$ cat config.mk
export PLATFORM = asap7
export DESIGN_NAME = demux4_capture
export DESIGN_NICKNAME = d
export VERILOG_FILES = /design/src/rtl/demux4_capture.sv
export SDC_FILE = /design/constraint.sdc
export NUM_CORES = 1
export LEC_CHECK = 0
export ABC_AREA = 1
export BUFFER_PORTS_ARGS = -buffer_cell BUFx2_ASAP7_75t_R
export CORE_ASPECT_RATIO = 0.9
export CORE_MARGIN = 0.75
export CORE_UTILIZATION = 57
export CORNER = BC
export CTS_CLUSTER_DIAMETER = 40
export CTS_CLUSTER_SIZE = 28
export DETAILED_ROUTE_END_ITERATION = 6
export PLACE_DENSITY = 0.85
export SLEW_MARGIN = 0
export SYNTH_ARGS = -nofsm -noshare
export SYNTH_HDL_FRONTEND = slang
export SYNTH_SLANG_ARGS = --single-unit
$ cat constraint.sdc
# times in ps, capacitances in fF
create_clock -name clk -period 370 [get_ports clk]
set_clock_uncertainty 10 [all_clocks]
set_input_delay 37 -clock clk [delete_from_list [all_inputs] [get_ports clk]]
set_output_delay 37 -clock clk [all_outputs]
set_load 10 [all_outputs]
$ cat src/rtl/demux4_capture.sv
// Registered 1-to-4 capture bank: routes din into one of four holding registers
// selected by sel or by an auto-increment pointer, with per-channel valid flags.
module demux4_capture #(
    parameter int WIDTH = 2
) (
    input  logic                 clk,
    input  logic                 reset,
    input  logic [WIDTH-1:0]     din,
    input  logic [1:0]           sel,
    input  logic                 wr_en,
    input  logic                 auto,
    input  logic                 clr,
    output logic [4*WIDTH-1:0]   dout,
    output logic [3:0]           valid,
    output logic [1:0]           ptr,
    output logic                 all_valid,
    output logic                 frame_done
);

    logic [WIDTH-1:0] ch_q [4];
    logic [WIDTH-1:0] ch_d [4];
    logic [3:0]       valid_q, valid_d;
    logic [1:0]       ptr_q, ptr_d;
    logic             fd_q, fd_d;
    logic [1:0]       tgt;

    assign tgt = auto ? ptr_q : sel;

    always_comb begin
        ch_d    = ch_q;
        valid_d = valid_q;
        ptr_d   = ptr_q;
        fd_d    = 1'b0;
        // clr wins over a simultaneous write; that write is dropped
        if (clr) begin
            for (int i = 0; i < 4; i++) ch_d[i] = '0;
            valid_d = 4'b0000;
            ptr_d   = 2'd0;
        end else if (wr_en) begin
            ch_d[tgt]    = din;
            valid_d[tgt] = 1'b1;
            if (auto) begin
                ptr_d = ptr_q + 2'd1;
                fd_d  = (ptr_q == 2'd3);
            end
        end
    end

    always_ff @(posedge clk or posedge reset) begin
        if (reset) begin
            for (int i = 0; i < 4; i++) ch_q[i] <= '0;
            valid_q <= 4'b0000;
            ptr_q   <= 2'd0;
            fd_q    <= 1'b0;
        end else begin
            for (int i = 0; i < 4; i++) ch_q[i] <= ch_d[i];
            valid_q <= valid_d;
            ptr_q   <= ptr_d;
            fd_q    <= fd_d;
        end
    end

    // Same layout as the 4-to-1 mux input: ch0 occupies the top slice
    assign dout       = {ch_q[0], ch_q[1], ch_q[2], ch_q[3]};
    assign valid      = valid_q;
    assign ptr        = ptr_q;
    assign all_valid  = &valid_q;
    assign frame_done = fd_q;

endmodule

* Yosys cells after proc, flatten, opt, wreduce, memory -nomap -nowiden
Cells that the tools add are included.
** Word-level totals
- Input bits :: 9
- Register bits after elaboration :: 15
- Logic and storage cells :: 37
- Output and inout port bits :: 16
** Cells by class
- Muxes and demuxes :: 16
- Add/sub/neg operators :: 1
- Reductions and logical operators :: 6
- Eq/ne operators :: 1
- Bitwise logic cells :: 2
- Order comparisons :: 4
** Operators with widths (number)
- 8-bit two-way mux :: 2
- 2-bit two-way mux :: 5
- 8-bit bitwise mux :: 1
- 4-bit two-way mux :: 2
- 2-bit demux with 2-bit select :: 1
- 1-bit two-way mux :: 4
- 4-bit OR :: 1
- 4-bit AND reduction :: 1
- 2-bit nonzero test :: 2
- 3-bit greater-or-equal comparator (second input constant) :: 1
- 2-bit by 3-bit less-than comparator with 1-bit output (second input constant) :: 1
- 3-bit by 1-bit less-than comparator with 1-bit output (second input constant) :: 1
- 2-bit NOT with 3-bit output :: 1
- 2-bit by 1-bit adder with 2-bit output (second input constant) :: 1
- 1-bit demux with 2-bit select :: 1
- 2-bit equality test (second input constant) :: 1
- 2-bit by 1-bit greater-or-equal comparator with 1-bit output (second input constant) :: 1
- 1-bit logical AND :: 2
- 2-bit AND reduction :: 1

* Logic depth before layout (Yosys ltp)
Gate-level depths: netlist of the first run.
- Word-level depth :: 9
- Gate-level depth with buffers :: 6
- Depth with buffers taken out :: 5

* Least setup slack after synthesis of the first run
No wires, ideal clock.
- Kind :: register to output
- Start :: register valid_q[3] (netlist: valid[3])
- End :: output port all_valid
- Stages on the path, launching flop included :: 3
- Path slack :: 186.9 ps
- Path buffers :: 0
- Required time :: 323.0 ps
- Data arrival time :: 136.1 ps
- Cells stage by stage :: DFFASRHQNx1 INVx1 AND4x1
** On the way
- Word-level cells in the longest chain between the ends :: 1
** RTL lines
- from (decl) :: RTL line 22 : logic [3:0] valid_q, valid_d;
- from (signal assigned) :: RTL line 57 : valid_q <= valid_d;
- 4-bit AND reduction :: RTL line 67 : assign all_valid = &valid_q;
- to (decl) :: RTL line 16 : output logic all_valid,
Every way passes these cells.

* Worst setup path in the final report of the first run
- Start :: register valid_q[1] (netlist: valid[1])
- End :: output port all_valid
Same word-level chain as after synthesis.

==> results of run 1 <==
-- how the worst max path moves through the flow --
stage | start | to | slack [ps] | cells past startpoint
global placement | auto | valid[3]$_DFFE_PP0P_ | 196 | 6
floorplan | valid[3]$_DFFE_PP0P_ | all_valid | 187 | 2
detailed placement | auto | valid[3]$_DFFE_PP0P_ | 193 | 6
CTS | valid[1]$_DFFE_PP0P_ | all_valid | 182 | 3
finish | valid[1]$_DFFE_PP0P_ | all_valid | 182 | 3
global route | valid[1]$_DFFE_PP0P_ | all_valid | 177 | 3
-- stage by stage --
stage               hold WS (ps)  total power [W]  instance area, um2  setup WS, ps
global route                2.63         0.000116                16.3           177
detailed placement          28.5        0.0000812                16.1           193
CTS                         2.14         0.000113                16.3           182
floorplan                   21.0        0.0000743                13.6           187
global placement            28.1        0.0000807                16.1           196
finish                      1.85         0.000113                16.3           182
-- cell usage after synthesis --
cell	number
NAND3x1	8
NAND2x1	7
AO21x1	1
BUFx6f	1
TIEHIx1	1
AOI21x1	5
BUFx3	1
OA21x2	3
DFFASRHQNx1	15
AO22x1	1
AND3x1	2
INVx2	2
NOR2x2	1
OAI21x1	15
AND2x2	4
XOR2x2	1
NOR2x1	5
AND4x1	1
INVx1	18
-- registers in the layout (all words and copies together), names as in the netlist --
name	count
valid	4
frame_done	1
dout	8
ptr	2
-- layout by cell type (no fill, tap or decap) --
cell	netlist	routed
AND2x2	4	4
AND3x1	2	2
AND4x1	1	1
AO21x1	1	1
AO22x1	1	1
AOI21x1	5	5
BUFx2	0	28
DFFASRHQNx1	15	15
INVx1	18	18
INVx2	2	2
NAND2x1	7	7
NAND3x1	8	8
NOR2x1	5	5
NOR2x2	1	1
OA21x2	3	3
OAI21x1	15	15
TIEHIx1	1	15
XOR2x2	1	1
-- critical path: stages (launching register included) --
cell         delay [ps]
DFFASRHQNx1          48
INVx1                12
AND4x1               22
BUFx2                26
-- kinds of logic after synthesis --
family                 count (synthesis)  share of synthesized area, %
AO/OA/AOI/OAI                         25                          22.0
XOR/XNOR                               1                          1.23
buffers and inverters                 22                          8.75
flip-flops                            15                          43.8
other                                  1                         0.337
AND/OR/NAND/NOR                       28                          23.9
-- metal layers --
metal  vias up  track usage [%]  part of all wire (%)
M1         355                -                     -
M2         480             15.5                    38
M3          53             14.2                    48
M4          16             1.63                   7.4
M5           0             3.37                   5.9
M6           0                0                     0
M7           -                0                     0
-- where the power goes --
part | switching, W | total (W) | internal, W
clock | 0.0000190 | 0.0000334 | 0.0000144
combinational | 0.0000277 | 0.0000379 | 0.0000101
sequential | 0.00000245 | 0.0000421 | 0.0000396
total | 0.0000492 | 0.000113 | 0.0000642
-- final cells by class --
cell class / instances / area [um2] / area share, %
Clock buffer: 4 / 0.292 / 1.78
Inverter: 20 / 0.904 / 5.53
Multi-Input combinational cell: 54 / 6.12 / 37.5
Sequential cell: 15 / 5.69 / 34.8
Tap cell: 32 / 0.933 / 5.71
Tie cell: 15 / 0.656 / 4.01
Timing Repair Buffer: 24 / 1.75 / 10.7
==> reports/qor.txt, run 1 <==
WL M2: 77 um
Hold_buf cts: 0
Global placement routability congestion: 0.485
Inserted Clock Buffers: 3
Relative slew slack: 72.2%
RSZ-0062 raised after global routing: false
Sequential area share after synthesis: 43.8%
Area leader, netlist: DFFASRHQNx1
MaxCap Viol Count: 0
HPWL Detailed: 175 um
Clk root buf: BUFx2
Cell area after synthesis: 13.0 um2
Dpl cells: 160
Clock Sinks: 15
Hold endpoint: valid[1]$_DFFE_PP0P_
H-tree Lvls: 1
Hold Path Class: input port to flop
Avg WL per Cell: 1.24 um
Layout Cells excl Fill: 164
Setup repair bufs after CTS: 0
Setup crit start kind: flop
Worst-case reg-to-reg path depth: 5
I/O Buffers: 24
First-pass GRT wire length: 351 um
Pre-antenna DRT Iters: 2
Worst Max-Slew Pin Slew: 88.9 ps
CTS tree: built
Post-route minimum period: 188 ps
Total Wirelength: 203 um
Gate Count Post-Synth: 92
Effective utilization at floorplan: 59.9%
Number of global-route vias before repair: 860
DRC errors left: 0
Status: finished, final reports clean
Fmax: 5320 MHz
Die height: 6.03 um
Hold_sp: clr
Starting DRT DRC Count: 2
Via count: 904
Final setup fails: 0
Crit Reg-Reg Startpoint: ptr[0]$_DFFE_PP0P_
Core utilization of the finished layout: 75.3%
Setup_tns: 0 ps
Die ar.: 39.4 um2
Tcrit/Tclk final: 50.8%
Die Wd: 6.53 um
Total Routing Usage GR: 7.08%
WHS Path Cells: 2
M3 WL: 97 um
Crit path max fanout: 2
Endpoint class of the critical path: output port
Share of cells above drive strength 1: 29.5%
Worst Path Arrival: 141 ps
Vias per cell: 5.51
Worst reg2reg path endpoint: valid[1]$_DFFE_PP0P_
Seq cells post-synth: 15
Setup CP Type: flop to output port
Area share of the largest cell type after synthesis: 43.8%
Final slew viol count: 0
YS warnings: 1
Inserted Diodes: 0
Detail Route Antenna Nets: 0
Synth-to-layout area growth: 25.8%
Leak: 7.19 nW
CP required: 323 ps
Worst-path clk slew: 20 ps
Core ar.: 21.7 um2
Max Root-Sink Buffers: 2
Largest net degree at the start of global routing: 16
PD cells: 6940 nW/um2
GRT Residual Overflow: 0
Layout net count: 142
R2R setup slack: 207 ps
Avg Cell Area, Syn: 0.141 um2
Yosys cell types: 19
Worst-skew pair later-pin latency: 31 ps
Io pins: 25
Resized Gates After CTS: 0
Final hold violations: 0
Peak supply drop: 2.78 mV
Largest cells by area after synthesis: DFFASRHQNx1, OAI21x1, NAND3x1
FP Rows: 16
Wire length on M4: 15 um
Fillers: 128
Power figures use the tool's default switching activity.
==> run 2: changes to the inputs <==
--- a/config.mk
+++ b/config.mk
@@ -9,12 +9,12 @@
 export BUFFER_PORTS_ARGS = -buffer_cell BUFx2_ASAP7_75t_R
 export CORE_ASPECT_RATIO = 0.9
 export CORE_MARGIN = 0.75
-export CORE_UTILIZATION = 57
+export CORE_UTILIZATION = 48
 export CORNER = BC
 export CTS_CLUSTER_DIAMETER = 40
 export CTS_CLUSTER_SIZE = 28
 export DETAILED_ROUTE_END_ITERATION = 6
-export PLACE_DENSITY = 0.85
+export PLACE_DENSITY = 0.77
 export SLEW_MARGIN = 0
 export SYNTH_ARGS = -nofsm -noshare
 export SYNTH_HDL_FRONTEND = slang
==> constraint.sdc (replaced) <==
# times in ps, capacitances in fF
create_clock -name clk -period 170 [get_ports clk]
set_clock_uncertainty 10 [all_clocks]
set_input_delay 17 -clock clk [delete_from_list [all_inputs] [get_ports clk]]
set_output_delay 17 -clock clk [all_outputs]
set_load 10 [all_outputs]
==> run 2 against run 1 <==
Effect of this change: sequential power is 120% higher; non-clock buffer count is 7 higher; design area is 4.2% higher; die area is 14% higher; cell count is 6.7% higher; worst hold slack better by 1.1 ps; combinational power is 130% higher; flip-flop and latch count stayed put; via count is 1.2% higher; sequential share of layout area is 1.4 points lower; clock power is 120% higher; highest routed layer unchanged; clock-buffer cell count stayed put.
==> reports/qor.txt, run 2 (synthesis results as in run 1) <==
GRT Residual Overflow: 0 (unchanged)
Peak supply drop: 7.70 mV (+180%)
Tcrit/Tclk final: 95.5%
PD cells: 14,800 nW/um2 (+110%)
Overall power: 0.000252 W (+120%)
Core ar.: 26.5 um2 (+22%)
Core utilization of the finished layout: 64.2% (-11 points)
Starting DRT DRC Count: 9 (+7)
Share of cells above drive strength 1: 33.1% (+3.5 points)
CP max stage delay: 45 ps (-3 ps)
Final setup fails: 0 (unchanged)
Wire length on M4: 16 um (+6.7%)
MaxCap Viol Count: 0 (unchanged)
Commonest non-fill, non-tap cell in the layout: BUFx2
Die ar.: 44.9 um2 (+14%)
Fin area: 17.0 um2 (+4.2%)
Total Wirelength: 215 um (+5.9%)
Delay-heaviest family, CP: flip-flops
M3 WL: 101 um (+4.1%)
Status: finished, final reports clean
Avg WL per Cell: 1.23 um (-0.75%)
Detail Route Antenna Nets: 0 (unchanged)
Final slew viol count: 0 (unchanged)
Pre-antenna DRT Iters: 2 (unchanged)
Worst path buffer plus inverter count: 2 (unchanged)
Layout net count: 149 (+4.9%)
Worst Path Arrival: 135 ps (-6 ps)
Max Root-Sink Buffers: 2 (unchanged)
WL M2: 87 um (+13%)
Die Wd: 6.98 um (+6.9%)
RSZ-0062 raised after global routing: false
Highest metal used: M5
Inserted Diodes: 0 (unchanged)
Via count: 915 (+1.2%)
Vias per cell: 5.23 (-5.1%)
Max FFs per register: 8 (unchanged)
Worst Max-Slew Pin Slew: 91.4 ps (+2.56 ps)
HPWL Detailed: 177 um (+1.1%)
Crit path cell chain: INVx1 > AND4x1 > BUFx2
Synth-to-layout area growth: 31.1%
CP required: 143 ps (-180 ps)
Die height: 6.44 um (+6.7%)
Number of global-route vias before repair: 874 (+1.6%)
Hold Path Class: input port to flop
Io pins: 25 (unchanged)
Final hold violations: 0 (unchanged)
Effective utilization at floorplan: 49.0% (-11 points)
Post-DP Area: 16.2 um2 (+0.73%)
DRC errors left: 0 (unchanged)
Fillers: 160 (+25%)
CTS tree: built
Endpoint class of the critical path: output port
First-pass GRT wire length: 383 um (+9.1%)
Setup CP Type: flop to output port
Slowest CP cell: DFFASRHQNx1
H-tree Lvls: 1 (unchanged)
FP Rows: 18 (+2)
I/O Buffers: 24 (unchanged)
Post-route minimum period: 162 ps
Crit path max fanout: 2 (unchanged)
Clk root buf: BUFx2
Relative slew slack: 71.4% (-0.80 points)
Leak: 7.81 nW (+8.7%)
Clock Sinks: 15 (unchanged)
Largest net degree at the start of global routing: 16 (unchanged)
Fmax: 6160 MHz
Most frequent cells in the layout: BUFx2, INVx1, OAI21x1, DFFASRHQNx1, TIEHIx1
Global placement routability congestion: 0.463 (-4.5%)
Setup_tns: 0 ps (unchanged)
Setup crit start kind: flop
Total Routing Usage GR: 6.47% (-0.61 points)
Worst-path clk slew: 19 ps (about the same)
Inserted Clock Buffers: 3 (unchanged)
Worst-skew pair later-pin latency: 31 ps (about the same)
Hold_ws: 2.96 ps (+1.11 ps)
-- run 2: power breakdown --
part,total [W],internal [W],switching [W],leakage (nW)
sequential,0.0000909,0.0000862,0.00000461,1.53
combinational,0.0000878,0.0000258,0.0000620,6.11
clock,0.0000731,0.0000314,0.0000417,0.174
-- run 2: path summary, 6_finish.rpt --
path / from / end / cells past startpoint / slack (ps)
setup / recovery: valid[1]$_DFFE_PP0P_ / all_valid / 3 / 8
hold / removal: wr_en / frame_done$_DFF_PP0_ / 3 / 3
setup reg to reg: ptr[1]$_DFFE_PP0P_ / valid[2]$_DFFE_PP0P_ / 4 / 14
hold reg to reg: dout[4]$_DFFE_PP0P_ / dout[4]$_DFFE_PP0P_ / 1 / 28
max in group asynchronous: reset / dout[1]$_DFFE_PP0P_ / 3 / 128
min in group asynchronous: reset / valid[0]$_DFFE_PP0P_ / 3 / 5
-- run 2: what timing repair did --
item,CTS,global route
hold buffers,3,0
resized for setup,0,0
setup endpoints to repair,0,2
setup buffers,0,4
hold endpoints to repair,17,0
-- run 2: final cells by class --
type / instances / area [um2] / share of cell area, %
multi-input combinational: 54 / 6.12 / 36.0
timing repair buffer: 31 / 2.32 / 13.6
clock buffer: 4 / 0.292 / 1.71
tie: 15 / 0.656 / 3.85
tap: 36 / 1.05 / 6.16
sequential: 15 / 5.69 / 33.4
inverter: 20 / 0.904 / 5.31
-- run 2: worst min-delay path: cells and delay by family --
family | cells | cell delay, ps
and+or+nand+nor | 2 | 26
buffers and inverters | 1 | 14
-- run 2: per-stage QoR --
step	cells	setup slack (ps)
floorplan	106	6.86
global placement	164	14.6
detailed placement	164	11.1
CTS	171	3.17
global route	175	2.80
finish	175	7.72
-- run 2: per-layer routing --
| layer | GRT usage, % | up-vias |
|---|---|---|
| M1 | - | 369 |
| M2 | 15.1 | 480 |
| M3 | 12.2 | 53 |
| M4 | 1.57 | 13 |
| M5 | 3.02 | 0 |
| M6 | 0 | 0 |
| M7 | 0 | - |
